This run uses the ASAP7 PDK with modified .lib files. The gates' delay, capacitance and power values were changed, so the results differ from those of the original ASAP7. The other PDK files (.lef, .gds, wire RC) are unchanged.

File: config.mk
export PLATFORM = asap7
export DESIGN_NAME = izh_param_loader
export DESIGN_NICKNAME = d
export VERILOG_FILES = /design/src/rtl/izh_pkg.sv /design/src/rtl/izh_param_loader.sv
export SDC_FILE = /design/constraint.sdc
export NUM_CORES = 1
export LEC_CHECK = 0
export BC_NLDM_LIB_FILES = /design/modified/asap7sc7p5t_AO_RVT_FF_nldm_211120.lib /design/modified/asap7sc7p5t_INVBUF_RVT_FF_nldm_220122.lib /design/modified/asap7sc7p5t_OA_RVT_FF_nldm_211120.lib /design/modified/asap7sc7p5t_SIMPLE_RVT_FF_nldm_211120.lib /design/modified/asap7sc7p5t_SEQ_RVT_FF_nldm_220123.lib
export BUFFER_PORTS_ARGS = -buffer_cell BUFx2_ASAP7_75t_R
export CAP_MARGIN = 20
export CORE_ASPECT_RATIO = 1.25
export CORE_UTILIZATION = 40
export CORNER = BC
export DETAILED_ROUTE_END_ITERATION = 8
export SYNTH_ARGS = -nofsm -noshare
export SYNTH_HDL_FRONTEND = slang
export SYNTH_SLANG_ARGS = --single-unit
File: constraint.sdc
# times in ps, capacitances in fF
create_clock -name clk -period 800 [get_ports clk]
set_input_delay 160 -clock clk [delete_from_list [all_inputs] [get_ports clk]]
set_output_delay 160 -clock clk [all_outputs]
set_load 2 [all_outputs]
File: src/rtl/izh_pkg.sv
// Shared definitions for the Izhikevich parameter loader.
// Holds frame defaults, the loader FSM encoding and the preset parameter table.
package izh_pkg;

    localparam int          DEF_TIMEOUT_CYCLES = 200;
    localparam logic [7:0]  DEF_FRAME_HEADER   = 8'hA5;

    typedef enum logic [2:0] {
        ST_IDLE  = 3'd0,
        ST_GET_A = 3'd1,
        ST_GET_B = 3'd2,
        ST_GET_C = 3'd3,
        ST_GET_D = 3'd4,
        ST_GET_CK = 3'd5
    } izh_state_t;

    // Preset parameters packed as {a, b, c, d}.
    localparam logic [31:0] PRESET_RS = 32'h02_33_00_08;
    localparam logic [31:0] PRESET_FS = 32'h0D_33_00_02;
    localparam logic [31:0] PRESET_CH = 32'h02_33_0F_02;
    localparam logic [31:0] PRESET_IB = 32'h02_33_05_04;

    function automatic logic [31:0] preset_params(input logic [1:0] sel);
        logic [31:0] p;
        case (sel)
            2'd0:    p = PRESET_RS;
            2'd1:    p = PRESET_FS;
            2'd2:    p = PRESET_CH;
            default: p = PRESET_IB;
        endcase
        return p;
    endfunction

endpackage

File: src/rtl/izh_param_loader.sv
// Loads Izhikevich neuron parameters from a checksummed byte frame or a preset table.
// Outputs only change on a whole validated frame or a preset commit.
module izh_param_loader
    import izh_pkg::*;
#(
    parameter int         TIMEOUT_CYCLES = DEF_TIMEOUT_CYCLES,
    parameter logic [7:0] FRAME_HEADER   = DEF_FRAME_HEADER
) (
    input  logic       clk,
    input  logic       reset,
    input  logic [7:0] data_in,
    input  logic       data_valid,
    input  logic [1:0] preset_sel,
    input  logic       preset_load,
    output logic [7:0] param_a,
    output logic [7:0] param_b,
    output logic [7:0] param_c,
    output logic [7:0] param_d,
    output logic       params_ready,
    output logic       load_busy,
    output logic       load_error,
    output logic [2:0] fsm_state
);

    // Handshake: a byte is transferred on every rising edge where data_valid=1;
    // there is no ready/backpressure, the loader accepts every strobed byte.

    localparam logic [8:0] TIMEOUT_LIMIT = 9'(TIMEOUT_CYCLES);

    izh_state_t state;
    logic [7:0] shadow_a;
    logic [7:0] shadow_b;
    logic [7:0] shadow_c;
    logic [7:0] shadow_d;
    logic [7:0] idle_count;
    logic [7:0] frame_xor;

    assign frame_xor = shadow_a ^ shadow_b ^ shadow_c ^ shadow_d;
    assign load_busy = (state != ST_IDLE);
    assign fsm_state = state;

    always_ff @(posedge clk) begin
        if (reset) begin
            state        <= ST_IDLE;
            shadow_a     <= 8'h00;
            shadow_b     <= 8'h00;
            shadow_c     <= 8'h00;
            shadow_d     <= 8'h00;
            idle_count   <= 8'h00;
            param_a      <= 8'h00;
            param_b      <= 8'h00;
            param_c      <= 8'h00;
            param_d      <= 8'h00;
            params_ready <= 1'b0;
            load_error   <= 1'b0;
        end else if (state == ST_IDLE) begin
            idle_count <= 8'h00;
            // A preset request takes priority over a simultaneous byte.
            if (preset_load) begin
                {param_a, param_b, param_c, param_d} <= preset_params(preset_sel);
                params_ready <= 1'b1;
                load_error   <= 1'b0;
            end else if (data_valid && data_in == FRAME_HEADER) begin
                state <= ST_GET_A;
            end
        end else if (data_valid) begin
            idle_count <= 8'h00;
            case (state)
                ST_GET_A: begin
                    shadow_a <= data_in;
                    state    <= ST_GET_B;
                end
                ST_GET_B: begin
                    shadow_b <= data_in;
                    state    <= ST_GET_C;
                end
                ST_GET_C: begin
                    shadow_c <= data_in;
                    state    <= ST_GET_D;
                end
                ST_GET_D: begin
                    shadow_d <= data_in;
                    state    <= ST_GET_CK;
                end
                ST_GET_CK: begin
                    if (data_in == frame_xor) begin
                        param_a      <= shadow_a;
                        param_b      <= shadow_b;
                        param_c      <= shadow_c;
                        param_d      <= shadow_d;
                        params_ready <= 1'b1;
                        load_error   <= 1'b0;
                    end else begin
                        load_error <= 1'b1;
                    end
                    state <= ST_IDLE;
                end
                default: state <= ST_IDLE;
            endcase
        end else if ({1'b0, idle_count} + 9'd1 == TIMEOUT_LIMIT) begin
            state      <= ST_IDLE;
            load_error <= 1'b1;
            idle_count <= 8'h00;
            shadow_a   <= 8'h00;
            shadow_b   <= 8'h00;
            shadow_c   <= 8'h00;
            shadow_d   <= 8'h00;
        end else begin
            idle_count <= idle_count + 8'd1;
        end
    end

endmodule

File: asap7_excerpts/config.mk
# Excerpt of asap7/config.mk
# The design's config.mk overrides what is set with ?=.
export DONT_USE_CELLS          = *x1p*_ASAP7* *xp*_ASAP7*
export DONT_USE_CELLS          += SDF* ICG*
export PLACE_DENSITY ?= 0.60
export MIN_ROUTING_LAYER       ?= M2
export MIN_CLK_ROUTING_LAYER   ?= M4
export MAX_ROUTING_LAYER       ?= M7
File: asap7_excerpts/tech.lef
# Excerpt of asap7/lef/asap7_tech_1x_201209.lef
LAYER M1
  TYPE ROUTING ;
  DIRECTION VERTICAL ;
  PITCH 0.036 ;
  WIDTH 0.018 ;
END M1
LAYER M2
  TYPE ROUTING ;
  DIRECTION HORIZONTAL ;
  WIDTH 0.018 ;
  PITCH 0.045 0.036 ;
END M2
LAYER M3
  TYPE ROUTING ;
  DIRECTION VERTICAL ;
  PITCH 0.036 ;
  WIDTH 0.018 ;
END M3
LAYER M4
  TYPE ROUTING ;
  DIRECTION HORIZONTAL ;
  PITCH 0.048 ;
  WIDTH 0.024 ;
END M4
LAYER M5
  TYPE ROUTING ;
  DIRECTION VERTICAL ;
  PITCH 0.048 ;
  WIDTH 0.024 ;
END M5
LAYER M6
  TYPE ROUTING ;
  DIRECTION HORIZONTAL ;
  PITCH 0.064 ;
  WIDTH 0.032 ;
END M6
LAYER M7
  TYPE ROUTING ;
  DIRECTION VERTICAL ;
  PITCH 0.064 ;
  WIDTH 0.032 ;
  TYPE ROUTING ;
  DIRECTION VERTICAL ;
END M7
# Excerpt of asap7/lef/asap7sc7p5t_28_R_1x_220121a.lef
SITE asap7sc7p5t
  CLASS CORE ;
  SIZE 0.054 BY 0.270 ;
END asap7sc7p5t
File: asap7_excerpts/setRC.tcl
# Excerpt of asap7/setRC.tcl
# Resistance in kohm and capacitance in fF, per um of wire. Final timing uses extracted values instead.
set_layer_rc -layer M2 -resistance 4.62311E-02 -capacitance 1.84542E-01
set_layer_rc -layer M3 -resistance 3.63251E-02 -capacitance 1.53955E-01
set_layer_rc -layer M4 -resistance 2.03083E-02 -capacitance 1.89434E-01
set_layer_rc -layer M5 -resistance 1.93005E-02 -capacitance 1.71593E-01
set_layer_rc -layer M6 -resistance 1.18619E-02 -capacitance 1.76146E-01
set_layer_rc -layer M7 -resistance 1.25311E-02 -capacitance 1.47030E-01
set_wire_rc -signal -resistance 3.23151E-02 -capacitance 1.73323E-01
set_wire_rc -clock -resistance 5.13971E-02 -capacitance 1.44549E-01
File: asap7_excerpts/modified/cells.lib
/* modified .lib (not the original values) */
/* An excerpt, not the whole library; the values are the modified ones that the flow read. It holds,
   for a selection of cell families, the type with the most instances after synthesis of run 1. Some
   cells of the worst setup path after synthesis of run 1 are included. Delay tables are given for
   some arcs of that path, cut to the rows and columns near its slews and loads. Where several
   tables fit an arc's edges, the slowest sets its delay; tables that set no delay on this path are
   left out. Further tables are examples, with their first few index points only. All files have the
   units and conditions of the first. Everything else is left out. */
/* /design/modified/asap7sc7p5t_AO_RVT_FF_nldm_211120.lib (modified) */
library (asap7sc7p5t_AO_RVT_FF_nldm_211120) {
  delay_model : table_lookup;
  capacitive_load_unit (1,ff);
  leakage_power_unit : "1pW";
  time_unit : "1ps";
  voltage_unit : "1V";
  input_threshold_pct_fall : 50;
  input_threshold_pct_rise : 50;
  nom_voltage : 0.77;
  output_threshold_pct_fall : 50;
  output_threshold_pct_rise : 50;
  slew_lower_threshold_pct_fall : 10;
  slew_lower_threshold_pct_rise : 10;
  slew_upper_threshold_pct_fall : 90;
  slew_upper_threshold_pct_rise : 90;
  lu_table_template (delay_template_7x7_x1) {
    variable_1 : input_net_transition;
    variable_2 : total_output_net_capacitance;
  }
  cell (AO21x1_ASAP7_75t_R) {
    area : 0.08748;
    leakage_power () {
      value : 47.5688;
    }
    pin (Y) {
      direction : output;
      function : "(A1 * A2) + (B)";
    }
    pin (A1) {
      direction : input;
      capacitance : 0.514607;
      rise_capacitance : 0.514607;
      fall_capacitance : 0.507626;
    }
    pin (A2) {
      direction : input;
      capacitance : 0.526364;
      rise_capacitance : 0.526364;
      fall_capacitance : 0.526221;
    }
    pin (B) {
      direction : input;
      capacitance : 0.526604;
      rise_capacitance : 0.520259;
      fall_capacitance : 0.526604;
    }
  }
  cell (AO222x2_ASAP7_75t_R) {
    area : 0.17496;
    pin (Y) {
      direction : output;
      function : "(A1 * A2) + (B1 * B2) + (C1 * C2)";
      timing () {
        related_pin : "B1";
        timing_sense : positive_unate;
        timing_type : combinational;
        when : "(A1 * !A2 * B2 * C1 * !C2)";
        cell_fall (delay_template_7x7_x1) {
          index_1 ("10, 20, 40");
          index_2 ("1.44, 2.88");
          values ( \
            "50.795, 55.9458", \
            "54.2714, 59.4253", \
            "61.7308, 66.8831" \
          );
        }
      }
    }
    pin (A1) {
      direction : input;
      capacitance : 0.507967;
      rise_capacitance : 0.501538;
      fall_capacitance : 0.507967;
    }
    pin (A2) {
      direction : input;
      capacitance : 0.479636;
      rise_capacitance : 0.479636;
      fall_capacitance : 0.479517;
    }
    pin (B1) {
      direction : input;
      capacitance : 0.504784;
      rise_capacitance : 0.498908;
      fall_capacitance : 0.504784;
    }
    pin (B2) {
      direction : input;
      capacitance : 0.466262;
      rise_capacitance : 0.466262;
      fall_capacitance : 0.465522;
    }
    pin (C1) {
      direction : input;
      capacitance : 0.541461;
      rise_capacitance : 0.541461;
      fall_capacitance : 0.541375;
    }
    pin (C2) {
      direction : input;
      capacitance : 0.505763;
      rise_capacitance : 0.505763;
      fall_capacitance : 0.499809;
    }
  }
}
/* /design/modified/asap7sc7p5t_INVBUF_RVT_FF_nldm_220122.lib (modified) */
library (asap7sc7p5t_INVBUF_RVT_FF_nldm_211120) {
  lu_table_template (delay_template_7x7_x1) {
    variable_1 : input_net_transition;
    variable_2 : total_output_net_capacitance;
  }
  cell (BUFx12f_ASAP7_75t_R) {
    area : 0.26244;
    pin (Y) {
      direction : output;
      function : "A";
      timing () {
        related_pin : "A";
        timing_sense : positive_unate;
        timing_type : combinational;
        cell_rise (delay_template_7x7_x1) {
          index_1 ("40, 80, 160");
          index_2 ("5.76, 11.52, 23.04");
          values ( \
            "23.026, 25.3154, 29.2516", \
            "28.2998, 30.7112, 34.7024", \
            "34.8503, 37.4792, 41.7" \
          );
        }
      }
    }
    pin (A) {
      direction : input;
      capacitance : 2.02936;
      rise_capacitance : 2.02936;
      fall_capacitance : 2.02559;
    }
  }
  cell (BUFx2_ASAP7_75t_R) {
    area : 0.0729;
    leakage_power () {
      value : 59.1454;
    }
    pin (Y) {
      direction : output;
      function : "A";
    }
    pin (A) {
      direction : input;
      capacitance : 0.450093;
      rise_capacitance : 0.450093;
      fall_capacitance : 0.449831;
    }
  }
  cell (INVx1_ASAP7_75t_R) {
    area : 0.04374;
    leakage_power () {
      value : 25.7668;
    }
    pin (Y) {
      direction : output;
      function : "!A";
      timing () {
        related_pin : "A";
        timing_sense : negative_unate;
        timing_type : combinational;
        cell_fall (delay_template_7x7_x1) {
          index_1 ("5, 10, 20");
          index_2 ("1.44, 2.88, 5.76");
          values ( \
            "8.42, 12.8427, 21.6469", \
            "10.4765, 15.008, 23.7265", \
            "13.4115, 18.9537, 28.0489" \
          );
        }
      }
    }
    pin (A) {
      direction : input;
      capacitance : 0.622182;
      rise_capacitance : 0.622147;
      fall_capacitance : 0.622182;
    }
  }
}
/* /design/modified/asap7sc7p5t_OA_RVT_FF_nldm_211120.lib (modified) */
library (asap7sc7p5t_OA_RVT_FF_nldm_211120) {
  lu_table_template (delay_template_7x7_x1) {
    variable_1 : input_net_transition;
    variable_2 : total_output_net_capacitance;
  }
  power_lut_template (power_template_7x7_x1) {
    variable_1 : input_transition_time;
    variable_2 : total_output_net_capacitance;
  }
  cell (OAI22x1_ASAP7_75t_R) {
    area : 0.1458;
    leakage_power () {
      value : 129.684;
    }
    pin (Y) {
      direction : output;
      function : "(!A1 * !A2) + (!B1 * !B2)";
      timing () {
        related_pin : "A2";
        timing_sense : negative_unate;
        timing_type : combinational;
        when : "(!A1 * B1 * !B2)";
        cell_fall (delay_template_7x7_x1) {
          index_1 ("5, 10, 20, 40");
          index_2 ("0.72, 1.44, 2.88");
          values ( \
            "6.11498, 7.44335, 10.0585", \
            "7.38982, 8.7234, 11.325", \
            "9.13686, 10.8542, 13.9197", \
            "11.3239, 13.605, 17.6276" \
          );
        }
      }
      internal_power () {
        related_pin : "B2";
        when : "(!A1 * A2 * !B1)";
        rise_power (power_template_7x7_x1) {
          index_1 ("5, 10");
          index_2 ("0.72, 1.44, 2.88");
          values ( \
            "0.625074, 0.626733, 0.630716", \
            "0.614363, 0.614875, 0.621871" \
          );
        }
      }
    }
    pin (A1) {
      direction : input;
      capacitance : 1.24555;
      rise_capacitance : 1.22854;
      fall_capacitance : 1.24555;
    }
    pin (A2) {
      direction : input;
      capacitance : 1.3886;
      rise_capacitance : 1.3886;
      fall_capacitance : 1.3876;
    }
    pin (B1) {
      direction : input;
      capacitance : 1.14857;
      rise_capacitance : 1.14713;
      fall_capacitance : 1.14857;
    }
    pin (B2) {
      direction : input;
      capacitance : 1.29923;
      rise_capacitance : 1.29923;
      fall_capacitance : 1.28212;
    }
  }
}
/* /design/modified/asap7sc7p5t_SIMPLE_RVT_FF_nldm_211120.lib (modified) */
library (asap7sc7p5t_SIMPLE_RVT_FF_nldm_250407) {
  lu_table_template (delay_template_7x7) {
    variable_1 : input_net_transition;
    variable_2 : total_output_net_capacitance;
  }
  power_lut_template (power_template_7x7) {
    variable_1 : input_transition_time;
    variable_2 : total_output_net_capacitance;
  }
  cell (AND3x1_ASAP7_75t_R) {
    area : 0.08748;
    cell_leakage_power : 71.5754;
    leakage_power () {
      value : 71.5754;
    }
    pin (Y) {
      direction : output;
      function : "(A * B * C)";
      timing () {
        related_pin : "A";
        timing_sense : positive_unate;
        timing_type : combinational;
        cell_rise (delay_template_7x7) {
          index_1 ("5, 10");
          index_2 ("0.72, 1.44");
          values ( \
            "19.2413, 22.3685", \
            "20.7752, 23.885" \
          );
        }
      }
      internal_power () {
        related_pin : "C";
        rise_power (power_template_7x7) {
          index_1 ("5, 10");
          index_2 ("0.72, 1.44");
          values ( \
            "0.626476, 0.643489", \
            "0.608003, 0.624833" \
          );
        }
      }
    }
    pin (A) {
      direction : input;
      capacitance : 0.627189;
      rise_capacitance : 0.626325;
      fall_capacitance : 0.627189;
    }
    pin (B) {
      direction : input;
      capacitance : 0.587949;
      rise_capacitance : 0.587949;
      fall_capacitance : 0.577225;
    }
    pin (C) {
      direction : input;
      capacitance : 0.6196;
      rise_capacitance : 0.6196;
      fall_capacitance : 0.608139;
    }
  }
  cell (NAND2x1_ASAP7_75t_R) {
    area : 0.08748;
    cell_leakage_power : 63.5298;
    leakage_power () {
      value : 63.5298;
    }
    pin (Y) {
      direction : output;
      function : "(!A) + (!B)";
    }
    pin (A) {
      direction : input;
      capacitance : 0.981872;
      rise_capacitance : 0.981872;
      fall_capacitance : 0.951232;
    }
    pin (B) {
      direction : input;
      capacitance : 0.9833;
      rise_capacitance : 0.981835;
      fall_capacitance : 0.9833;
    }
  }
  cell (NAND3x2_ASAP7_75t_R) {
    area : 0.2916;
    pin (Y) {
      direction : output;
      function : "(!A) + (!B) + (!C)";
      timing () {
        related_pin : "C";
        timing_sense : negative_unate;
        timing_type : combinational;
        cell_rise (delay_template_7x7) {
          index_1 ("10, 20, 40, 80");
          index_2 ("5.76, 11.52, 23.04, 46.08");
          values ( \
            "20.5322, 29.1585, 46.1057, 79.773", \
            "24.2777, 32.92, 49.8926, 83.5711", \
            "31.6087, 40.5653, 57.5675, 91.2682", \
            "42.7374, 54.2056, 72.946, 106.704" \
          );
        }
      }
    }
    pin (A) {
      direction : input;
      capacitance : 2.6309;
      rise_capacitance : 2.62167;
      fall_capacitance : 2.6309;
    }
    pin (B) {
      direction : input;
      capacitance : 2.56706;
      rise_capacitance : 2.56706;
      fall_capacitance : 2.48536;
    }
    pin (C) {
      direction : input;
      capacitance : 2.38174;
      rise_capacitance : 2.38174;
      fall_capacitance : 2.29323;
    }
  }
  cell (NOR2x1_ASAP7_75t_R) {
    area : 0.08748;
    cell_leakage_power : 25.6888;
    leakage_power () {
      value : 25.6888;
    }
    pin (Y) {
      direction : output;
      function : "(!A * !B)";
      timing () {
        related_pin : "A";
        timing_sense : negative_unate;
        timing_type : combinational;
        cell_rise (delay_template_7x7) {
          index_1 ("5, 10");
          index_2 ("0.72, 1.44, 2.88");
          values ( \
            "11.6009, 14.8308, 21.148", \
            "13.6847, 17.0176, 23.3664" \
          );
        }
      }
    }
    pin (A) {
      direction : input;
      capacitance : 0.91513;
      rise_capacitance : 0.88431;
      fall_capacitance : 0.91513;
    }
    pin (B) {
      direction : input;
      capacitance : 0.92752;
      rise_capacitance : 0.92752;
      fall_capacitance : 0.925873;
    }
  }
  cell (OR3x1_ASAP7_75t_R) {
    area : 0.08748;
    cell_leakage_power : 78.6312;
    leakage_power () {
      value : 78.6312;
    }
    pin (Y) {
      direction : output;
      function : "(A) + (B) + (C)";
    }
    pin (A) {
      direction : input;
      capacitance : 0.555641;
      rise_capacitance : 0.555641;
      fall_capacitance : 0.554597;
    }
    pin (B) {
      direction : input;
      capacitance : 0.521209;
      rise_capacitance : 0.511241;
      fall_capacitance : 0.521209;
    }
    pin (C) {
      direction : input;
      capacitance : 0.549328;
      rise_capacitance : 0.538189;
      fall_capacitance : 0.549328;
    }
  }
  cell (OR4x1_ASAP7_75t_R) {
    area : 0.10206;
    pin (Y) {
      direction : output;
      function : "(A) + (B) + (C) + (D)";
      timing () {
        related_pin : "A";
        timing_sense : positive_unate;
        timing_type : combinational;
        cell_fall (delay_template_7x7) {
          index_1 ("10, 20");
          index_2 ("0.72, 1.44, 2.88, 5.76");
          values ( \
            "30.7113, 34.5977, 40.9409, 51.6318", \
            "34.3626, 38.2301, 44.5669, 55.2666" \
          );
        }
      }
    }
    pin (A) {
      direction : input;
      capacitance : 0.558391;
      rise_capacitance : 0.558391;
      fall_capacitance : 0.557073;
    }
    pin (B) {
      direction : input;
      capacitance : 0.521598;
      rise_capacitance : 0.511822;
      fall_capacitance : 0.521598;
    }
    pin (C) {
      direction : input;
      capacitance : 0.520484;
      rise_capacitance : 0.509716;
      fall_capacitance : 0.520484;
    }
    pin (D) {
      direction : input;
      capacitance : 0.535877;
      rise_capacitance : 0.52417;
      fall_capacitance : 0.535877;
    }
  }
  cell (XNOR2x2_ASAP7_75t_R) {
    area : 0.16038;
    cell_leakage_power : 115.774;
    leakage_power () {
      value : 115.774;
    }
    pin (Y) {
      direction : output;
      function : "(A * B) + (!A * !B)";
      timing () {
        related_pin : "B";
        timing_sense : non_unate;
        timing_type : combinational;
        cell_rise (delay_template_7x7) {
          index_1 ("5, 10");
          index_2 ("1.44, 2.88");
          values ( \
            "27.5813, 30.6728", \
            "29.5773, 32.6592" \
          );
        }
      }
    }
    pin (A) {
      direction : input;
      capacitance : 0.974016;
      rise_capacitance : 0.968247;
      fall_capacitance : 0.974016;
    }
    pin (B) {
      direction : input;
      capacitance : 0.912906;
      rise_capacitance : 0.912906;
      fall_capacitance : 0.826395;
    }
  }
}
/* /design/modified/asap7sc7p5t_SEQ_RVT_FF_nldm_220123.lib (modified) */
library (asap7sc7p5t_SEQ_RVT_FF_nldm_220123) {
  lu_table_template (delay_template_7x7) {
    variable_1 : input_net_transition;
    variable_2 : total_output_net_capacitance;
  }
  power_lut_template (passive_power_template_7x1) {
    variable_1 : input_transition_time;
  }
  cell (DFFHQNx1_ASAP7_75t_R) {
    area : 0.2916;
    leakage_power () {
      value : 113.024;
    }
    pin (QN) {
      direction : output;
      function : "IQN";
      timing () {
        related_pin : "CLK";
        timing_sense : non_unate;
        timing_type : rising_edge;
        cell_rise (delay_template_7x7) {
          index_1 ("5, 10");
          index_2 ("0.72, 1.44");
          values ( \
            "42.1936, 46.3577", \
            "44.1598, 48.2741" \
          );
        }
      }
    }
    pin (CLK) {
      direction : input;
      capacitance : 0.391508;
      rise_capacitance : 0.388087;
      fall_capacitance : 0.391508;
      internal_power () {
        when : "(!D * !QN)";
        fall_power (passive_power_template_7x1) {
          index_1 ("5, 10, 20");
          values ( \
            "1.25549, 1.24536, 1.23634" \
          );
        }
      }
    }
    pin (D) {
      direction : input;
      capacitance : 0.466012;
      rise_capacitance : 0.466012;
      fall_capacitance : 0.464442;
    }
    ff (IQN,IQNN) {
      clocked_on : "CLK";
      next_state : "!D";
    }
  }
}
The following results are with the modified .lib, not the original.
Use of the excerpt's cells after synthesis of run 1 --
Cells by type:
- DFFHQNx1 | count 77, total area 22.453 µm²
- INVx1 | count 51, total area 2.231 µm²
- AND3x1 | count 37, total area 3.237 µm²
- NAND2x1 | count 36, total area 3.149 µm²
- OAI22x1 | count 34, total area 4.957 µm²
- AO21x1 | count 20, total area 1.750 µm²
- BUFx2 | count 20, total area 1.458 µm²
- XNOR2x2 | count 19, total area 3.047 µm²
- OR3x1 | count 11, total area 0.962 µm²
- OR4x1 | count 4, total area 0.408 µm²
- NOR2x1 | count 3, total area 0.262 µm²
- NAND3x2 | count 1, total area 0.292 µm²
- BUFx12f | count 1, total area 0.262 µm²
- AO222x2 | count 1, total area 0.175 µm²
- other types (18) | count 90, total area 10.833 µm²
- all cells | count 405, total area 55.477 µm²

Worst setup path after synthesis of run 1, arc by arc --
No wires, ideal clock.
Launch: path type input to register, input arrival 160.0 ps
Arcs:
- XNOR2x2 | pins B to Y, transitions fall to rise, slew at the input 0.0 ps, fanout 1, load capacitance 0.62 fF, cell delay 23.8 ps, arrival at the output 183.8 ps
- INVx1 | pins A to Y, transitions rise to fall, slew at the input 9.4 ps, fanout 2, load capacitance 1.75 fF, cell delay 11.2 ps, arrival at the output 195.0 ps
- AO222x2 | pins B1 to Y, transitions fall to fall, slew at the input 14.4 ps, fanout 2, load capacitance 1.05 fF, cell delay 50.9 ps, arrival at the output 245.9 ps
- OR4x1 | pins A to Y, transitions fall to fall, slew at the input 17.0 ps, fanout 3, load capacitance 1.56 fF, cell delay 37.7 ps, arrival at the output 283.6 ps
- OR4x1 | pins A to Y, transitions fall to fall, slew at the input 19.3 ps, fanout 1, load capacitance 2.29 fF, cell delay 41.7 ps, arrival at the output 325.3 ps
- NAND3x2 | pins C to Y, transitions fall to rise, slew at the input 24.1 ps, fanout 8, load capacitance 11.75 fF, cell delay 34.8 ps, arrival at the output 360.2 ps
- BUFx12f | pins A to Y, transitions rise to rise, slew at the input 51.7 ps, fanout 10, load capacitance 13.89 fF, cell delay 27.7 ps, arrival at the output 387.9 ps
- OAI22x1 | pins A2 to Y, transitions rise to fall, slew at the input 15.5 ps, fanout 1, load capacitance 0.46 fF, cell delay 7.8 ps, arrival at the output 395.7 ps
At the end point: data arrival time 395.7 ps, required time 786.0 ps, slack 390.3 ps

The following results are with the modified .lib, not the original.
==> results.toml, run 1 <==
[synthesis]
async_flop_share_pct = 0
synth_common_cells = "DFFHQNx1 (77), INVx1 (51), AND3x1 (37), NAND2x1 (36), OAI22x1 (34)"
yosysSeqAreaShare_pct = 40.47
yosysWarningCount = 1
ys_ff_latch = 77
syn-cell-area_um2 = 55.48
synthDominantCellAreaShare_pct = 40.47
syn-num-nets = 419
synthFlopType = "DFFHQNx1"
syn-mean-instance-area_um2 = 0.1370
netlist.top_cell.by_area = "DFFHQNx1"
yosys.cell_count.top_type = "DFFHQNx1"
synthCells = 405
synthTopCellsByArea = "DFFHQNx1 (40%), OAI22x1 (8.9%), AND3x1 (5.8%)"
ys_types = 32

[place]
hpwl_um = 786.5
io_buffers = 51
pre_cts_slack_ps = 325.9
gp_congestion = 0.5644

[pwr]
p_per_area_nw_per_um2 = 6210
finalPower_mw = 0.3826
power_leakage_nw = 30.17
peakVddDrop_v = 0.001962

[route]
routedWlPerCell_um = 2.028
finalWirelength_mm = 1.103
m3_length_um = 546
drtIter0Drc = 74
m2Wirelength_um = 444
ant_nets = 0
drcViolationCount = 0
routed-wl-m4_um = 72
drt_first_pass_iters = 4
vias = 3599
routed_via_density = 6.616

[timing]
final.setup.tns_ps = 0
rsz0062_at_grt = "no"
finalCritPeriodShare_pct = 54.11
setup_viol = 0
fin_crit_ps = 432.9
finalHoldViolations = 0
slew_headroom_pct = 38.05
holdWs_ps = 41.71
worst_slew_pin_slew_ps = 198.2
max_freq_mhz = 2310
layout_setup_ws_ps = 367.1
drv_slew = 0
clock_skew_ps = 3.311

[clock_tree]
cts_num_sinks = 77
numCtsBuffers = 9
hold_buffers = 0
h-tree-depth = 3
cts_tree = "built"
post_cts_resized = 0
cts_setup_buffers = 0
path_clk_slew_ps = 18
insertion_delay_ps = 55
clock-root-buffer = "BUFx4"
clockBufferDepth = 2

[global_routing]
grt_pass1_wl_mm = 1.723
grt_overflow = 0
grt_pass1_vias = 3390
track_usage_pct = 7.342
grt_start_max_net_pins = 36

[finish]
multiInputGateArea_um2 = 28.66
drive_above_1_share_pct = 32.59
antenna_cells = 0
area_delta_synth_final_pct = 11.06
nFillCells = 717
final_util_pct = 45.38
seq_area_um2 = 22.45
nets = 457

[run]
drv_cap = 0

[floorplan]
start_util_pct = 40.86
coreArea_um2 = 135.8
die_area_um2 = 190.1
rows = 48
die_y_um = 15.17
die_x_um = 12.53
io_pins = 52

[status]
status = "finished, final reports clean"

[min_path]
hold_path.class = "reg2reg"

[critical_path]
critPathRequiredTime_ps = 640
worstSetupEndpointType = "output pin"
crit_path_max_fanout = 19
cp.arrival_ps = 273
path_class = "reg2out"
startpoint_type = "register"
-- stage by stage --
stage | cell area, µm² | std cells
finish | 61.62 | 544
global route | 61.62 | 544
CTS | 61.62 | 544
detailed placement | 59.95 | 528
global placement | 59.95 | 528
floorplan | 55.48 | 405
-- state kept, by name (all words and copies together) (netlist names) --
signal        flops
shadow_d          8
load_error        1
param_a           8
shadow_b          8
param_c           8
fsm_state         3
param_b           8
shadow_a          8
param_d           8
params_ready      1
shadow_c          8
idle_count        8
-- per-layer routing --
layer | vias to the layer above | part of all wire (%) | GRT usage [%]
M1 | 1431 | - | -
M2 | 1958 | 40 | 16.72
M3 | 165 | 50 | 14.35
M4 | 45 | 6.5 | 2.217
M5 | 0 | 3.5 | 2.565
M6 | 0 | 0 | 0
M7 | - | 0 | 0
-- cells by family after synthesis --
kind of cell / Yosys count / share of synthesized area (%)
xor gates and xnor gates: 33 / 9.671
DFF: 77 / 40.47
buffers and inverters: 76 / 7.858
AOI/OAI and AO/OA: 93 / 21.08
and+or+nand+nor: 126 / 20.92
-- placed cells by master, fill, tap and decap left out, drive strengths merged --
cell    instances
INV            54
OA211           7
NAND2          37
BUF            65
OA21           14
AO222           1
OR3            11
AND4            2
OAI22          34
NOR2            3
NOR3            1
AO32            2
OAI21           2
XNOR2          24
OR4             4
XOR2            9
OR5             1
AND3           37
OR2             6
DFFHQN         77
AOI21           3
AND2           20
AND5            2
AOI211         10
AO21           20
NAND3           2
-- path summary, 6_finish.rpt --
path,start,to,slack [ps],cells past startpoint
setup / recovery,fsm_state[0],load_busy,367,3
hold / removal,param_b[6],param_b[6],42,1
setup reg to reg,shadow_c[4],param_d[7],409,6
hold reg to reg,param_b[6],param_b[6],42,1
-- final cells by class --
cell class | instances | area share [%]
Tap cell | 96 | 4.543
Sequential cell | 77 | 36.44
Clock inverter | 3 | 0.3313
Timing Repair Buffer | 52 | 6.176
Clock buffer | 13 | 2.366
Multi-Input combinational cell | 252 | 46.52
Inverter | 51 | 3.620
-- power by group --
part           switching, mW  internal [mW]  leakage [nW]
Combinational         0.0139         0.0152          19.8
Clock                 0.0423         0.0578         0.879
Sequential           0.00101          0.252          9.47
-- worst max-delay path, stage by stage (launching register included) --
cell	delay, ps
DFFHQNx1	67
AND3x1	76
INVx1	41
BUFx2	32
Power figures use the tool's default switching activity.
==> inputs of run 2 (changes only) <==
ABC_AREA = 1   (was unset)
clock period = 430 ps   (was 800 ps; I/O delays follow)
The following results are with the modified .lib, not the original.
==> run 2 against run 1 <==
Setup slack got worse by 270 ps. Clock power increased by 81%. Core utilization fell by 0.15 points. Critical endpoint is now param_c[3]. Combinational power grew to 16 times the previous value. Sequential cell count stayed put. Cell count rose by 42%. Largest cell class unchanged. Clock skew down 0.25 ps. Sequential share of layout area decreased by 7.8 points. Synthesized cell count is 51% higher. Via count grew 25%.
==> results.toml, run 2 <==
[min_path]
hold_path.class = "in2reg"
holdPathStages = 2
min_from = "reset"

[critical_path]
crit_start = "shadow_b[5]"
worstPathCellList = "INVx1, NAND2x1, NAND3x1, INVx1, OAI21x1, NAND2x1, NAND2x1, NOR2x2, NAND3x2, OAI21x1, BUFx6f, NAND2x1, INVx1, NOR2x2"
crit_cells = 14
critPathRequiredTime_ps = 473
reg2regPathDepth = 14
crit_path_max_fanout = 23
r2r-start = "shadow_b[5]"
path_class = "reg2reg"
cpLargestDelayFamily = "simple AND/OR/NAND/NOR gates"
critPathMaxStageDelay_ps = 58
cp.arrival_ps = 376
cp_common_cell = "NAND2x1"
critPathBufInv = 4
startpoint_type = "register"
worstSetupEndpointType = "register"
cp_slowest_cell = "DFFHQNx1"

[route]
vias = 4506
finalWirelength_mm = 1.297
drcViolationCount = 0
routedWlPerCell_um = 1.676
drt_first_pass_iters = 2
ant_nets = 0
drtIter0Drc = 46
routed_via_density = 5.822

[synthesis]
synthTopCellsByArea = "DFFHQNx1 (32%), NAND2x1 (11%), OAI21x1 (9.0%)"
async_flop_share_pct = 0
synthAdderAreaFrac_pct = 0
ys_types = 28
synthDominantCellAreaShare_pct = 31.64
synth_common_cells = "INVx1 (131), NAND2x1 (86), DFFHQNx1 (77), OAI21x1 (55), NOR2x1 (46)"
synth_comb_area_leader = "simple AND/OR/NAND/NOR gates"
syn-mean-instance-area_um2 = 0.1158
yosys.cell_count.top_type = "INVx1"
yosysWarningCount = 1
syn-cell-area_um2 = 70.96
synthFlopType = "DFFHQNx1"
yosys.area_share.simple_pct = 32.38
syn-num-nets = 627
synth-xor-area-share_pct = 4.418
ys_ff_latch = 77
netlist.top_cell.by_area = "DFFHQNx1"
synthCells = 613
synth-compound-area-share_pct = 18.49
yosysSeqAreaShare_pct = 31.64

[finish]
layout_commonest_cell = "INVx1"
nFillCells = 948
final_util_pct = 45.24
multiInputGateArea_um2 = 39.23
seq_area_um2 = 22.45
antenna_cells = 0
area_delta_synth_final_pct = 10.42
nets = 675
fin_area_um2 = 78.35
final_cell_mix = "INVx1 (130), NAND2x1 (86), DFFHQNx1 (77), OAI21x1 (55), BUFx2 (52)"
drive_above_1_share_pct = 28.38

[timing]
layout_setup_ws_ps = 96.21
clock_skew_ps = 3.058
finalHoldViolations = 0
final.setup.tns_ps = 0
worst_slew_pin_slew_ps = 147.9
drv_slew = 0
finalCritPeriodShare_pct = 77.62
slew_headroom_pct = 53.79
rsz0062_at_grt = "no"
max_freq_mhz = 2996
fin_crit_ps = 333.8
setup_viol = 0
holdWs_ps = 40.12

[clock_tree]
insertion_delay_ps = 55
clock-root-buffer = "BUFx4"
numCtsBuffers = 9
h-tree-depth = 3
hold_buffers = 0
cts_setup_buffers = 0
cts_tree = "built"
cts_num_sinks = 77
clockBufferDepth = 2
path_clk_slew_ps = 19
post_cts_resized = 0

[place]
io_buffers = 51
dpl-instance-area_um2 = 76.75
gp_congestion = 0.5513
hpwl_mm = 1.014
pre_cts_slack_ps = 64.58

[floorplan]
die_area_um2 = 235.0
start_util_pct = 40.97
die_x_um = 13.91
die_y_um = 16.89
rows = 54
coreArea_um2 = 173.2
io_pins = 52

[pwr]
peakVddDrop_v = 0.002851
p_per_area_nw_per_um2 = 15740
power_leakage_nw = 38.54

[global_routing]
grt_start_max_net_pins = 68
track_usage_pct = 7.213
grt_pass1_wl_mm = 2.138
grt_overflow = 0
grt_pass1_vias = 4395

[run]
drv_cap = 0

[status]
status = "finished, final reports clean"
## run 2: changes by cell type in the layout (fill, tap and decap cells not counted), moves of 26 or more
| cell | before | now |
|---|---|---|
| NOR2x1 | 3 | 46 |
| OAI22x1 | 34 | 0 |
| AND3x1 | 37 | 9 |
| INVx1 | 51 | 130 |
| INVx2 | 1 | 27 |
| OAI21x1 | 2 | 55 |
| NAND2x1 | 36 | 86 |
## run 2: area by class of cell
type,instances,area share [%]
multi-input cells,357,50.07
flip-flops and latches,77,28.66
inverters,155,9.118
repair buffers,61,6.085
well taps,108,4.019
clock buffers,12,1.712
clock inverters,4,0.3349
## run 2: path summary, 6_finish.rpt
path                   end  slack, ps
max             param_c[3]         96
min           fsm_state[2]         40
max reg2reg     param_c[3]         96
min reg2reg  idle_count[1]         54
## run 2: layer usage
| layer | track usage [%] | vias to the layer above | routed length [µm] | part of all wire (%) |
|---|---|---|---|---|
| M1 | - | 1940 | - | - |
| M2 | 15.18 | 2387 | 516 | 40 |
| M3 | 15.57 | 136 | 677 | 52 |
| M5 | 2.094 | 0 | 35 | 2.7 |
| M7 | 0 | - | 0 | 0 |
| M4 | 2.090 | 43 | 69 | 5.3 |
| M6 | 0 | 0 | 0 | 0 |
## run 2: kinds of logic (layout without fill, tap and decap cells)
group / count (synthesis) / count (layout)
AO/OA/AOI/OAI: 121 / 121
XOR/XNOR: 19 / 19
buffers and inverters: 179 / 232
flip-flops: 77 / 77
AND/OR/NAND/NOR: 217 / 217
## run 2: where the power goes
part           leakage [nW]  internal, mW  switching, mW
clock network         0.831         0.101         0.0801
registers              9.46         0.564         0.0295
logic                  28.2         0.216          0.242
total                  38.5         0.881          0.352
## run 2: per-stage QoR
step	instances	power, mW
6_report	774	1.233
2_1_floorplan	613	1.013
3_5_place_dp	758	1.073
3_3_place_gp	758	1.069
4_1_cts	774	1.240
5_1_grt	774	1.269
==> inputs of run 3 (changes only) <==
clock period = 270 ps   (was 430 ps; I/O delays follow)
The following results are with the modified .lib, not the original.
==> run 3 against run 2 <==
The run now ends with setup timing unresolved. Fmax is 16% higher. First-iteration DRC count is 26% higher. Register-to-register slack worse by 110 ps. Largest cell class unchanged. Sequential share of layout area is 3.5 points lower. Non-clock buffer count is 96 higher. Clock skew hardly changed. Clock power is 65% higher. Combinational power is 110% higher. Power is 78% higher.
==> results.toml, run 3 (synthesis results as in run 2) <==
[pwr]
switching_share_pct = 27.68
p_int_mw = 1.585
seqPwrFrac_pct = 42.5
power_leakage_nw = 48.92
p_clk_share_pct = 13.6
p_per_area_nw_per_um2 = 24480
comb_power_share_pct = 43.9
peakVddDrop_v = 0.005607
p_switching_mw = 0.6068

[critical_path]
cp.arrival_ps = 334
cpLargestDelayFamily = "simple AND/OR/NAND/NOR gates"
cp_common_cell = "NAND2x1"
r2r-start = "shadow_d[4]"
critPathBufInv = 3
crit_path_max_fanout = 7
path_class = "reg2reg"
crit_start = "shadow_d[4]"
startpoint_type = "register"
cp_slowest_cell = "DFFHQNx2"
rrSetupSlack_ps = -18
critPathRequiredTime_ps = 316
worstSetupEndpointType = "register"
worstPathCellList = "XOR2x1, NAND2x1, NAND2x1, XOR2x1, NAND2x1, INVx2, NAND3x2, OAI21x1, BUFx12f, NOR2x2, OAI21x1, INVx2"
critPathMaxStageDelay_ps = 64

[clock_tree]
clockBufferDepth = 2
insertion_delay_ps = 55
hold_buffers = 0
path_clk_slew_ps = 18
h-tree-depth = 3
clock-root-buffer = "BUFx4"
cts_num_sinks = 77
cts_tree = "built"
numCtsBuffers = 9

[finish]
area_delta_synth_final_pct = 26.18
nFillCells = 973
final_cell_mix = "INVx1 (111), BUFx3 (89), NAND2x1 (73), DFFHQNx1 (73), OAI21x1 (55)"
antenna_cells = 0
drive_above_1_share_pct = 43.23
nets = 771
instances_no_fill = 869
final_util_pct = 51.69
layout_commonest_cell = "INVx1"

[route]
drtIter0Drc = 58
finalWirelength_mm = 1.362
routed_via_density = 5.724
drt_first_pass_iters = 3
ant_nets = 0
drcViolationCount = 0
routedWlPerCell_um = 1.567
vias = 4974

[global_routing]
grt_pass1_vias = 4991
track_usage_pct = 7.497
grt_overflow = 0
grt_pass1_wl_mm = 2.263
grt_start_max_net_pins = 38

[min_path]
min_from = "reset"
hold_path.class = "in2reg"

[timing]
max_freq_mhz = 3474
clock_skew_ps = 3.059
layout_setup_ws_ps = -17.88
final.setup.tns_ps = -453.4
drv_slew = 0
slew_headroom_pct = 62.54
worst_slew_pin_slew_ps = 119.9
finalHoldViolations = 0
finalCritPeriodShare_pct = 106.6
rsz0062_at_grt = "yes"
setup_viol = 33
fin_crit_ps = 287.9
holdWs_ps = 8.974

[floorplan]
io_pins = 52
die_x_um = 13.91
start_util_pct = 40.97
coreArea_um2 = 173.2
die_area_um2 = 235.0
die_y_um = 16.89
rows = 54

[status]
violations = "setup timing"
status = "finished with violations"

[run]
drv_cap = 0

[place]
io_buffers = 51
place_inst = 847
hpwl_mm = 1.088
gp_congestion = 0.5480
run 3: power by group through the flow:
stage	registers [mW]	logic (mW)	clock network [mW]
floorplan	0.961	0.671	0
global placement	0.959	0.896	0
detailed placement	0.960	0.900	0
CTS	0.931	0.921	0.304
global route	0.933	1.01	0.316
finish	0.931	0.962	0.299
run 3: final timing paths:
| check | cells past startpoint | to |
|---|---|---|
| hold / removal | 2 | fsm_state[2] |
| setup reg to reg | 12 | param_c[7] |
| setup / recovery | 12 | param_c[7] |
| hold reg to reg | 2 | idle_count[1] |
run 3: cell type report:
cell class	instances	area, µm²	area share, %
sequential	77	22.51	25.14
timing repair buffer	157	14.30	15.97
multi-input combinational	357	40.49	45.22
clock inverter	1	0.05832	0.06514
tap	108	3.149	3.517
inverter	155	7.436	8.305
clock buffer	14	1.589	1.775
run 3: metrics by stage:
stage / total power [mW] / setup WS (ps) / area [µm²]
final: 2.192 / -17.88 / 89.54
after global routing: 2.254 / -28.53 / 89.54
after CTS: 2.156 / -16.40 / 87.90
after detailed placement: 1.860 / -31.71 / 85.80
after global placement: 1.855 / -25.98 / 85.80
after floorplan: 1.632 / -36.65 / 71.72
run 3: timing repair:
action	in CTS	in global routing
gates cloned	1	2
gates resized for setup	6	34
setup buffers	1	3
setup endpoints to repair	33	36
pin swaps	2	19
run 3: routing by layer:
metal,up-vias,routed length [µm],GRT usage [%]
M2,2654,527,15.47
M7,-,0,0
M3,156,724,16.55
M5,0,36,2.059
M4,36,74,2.124
M1,2128,-,-
M6,0,0,0
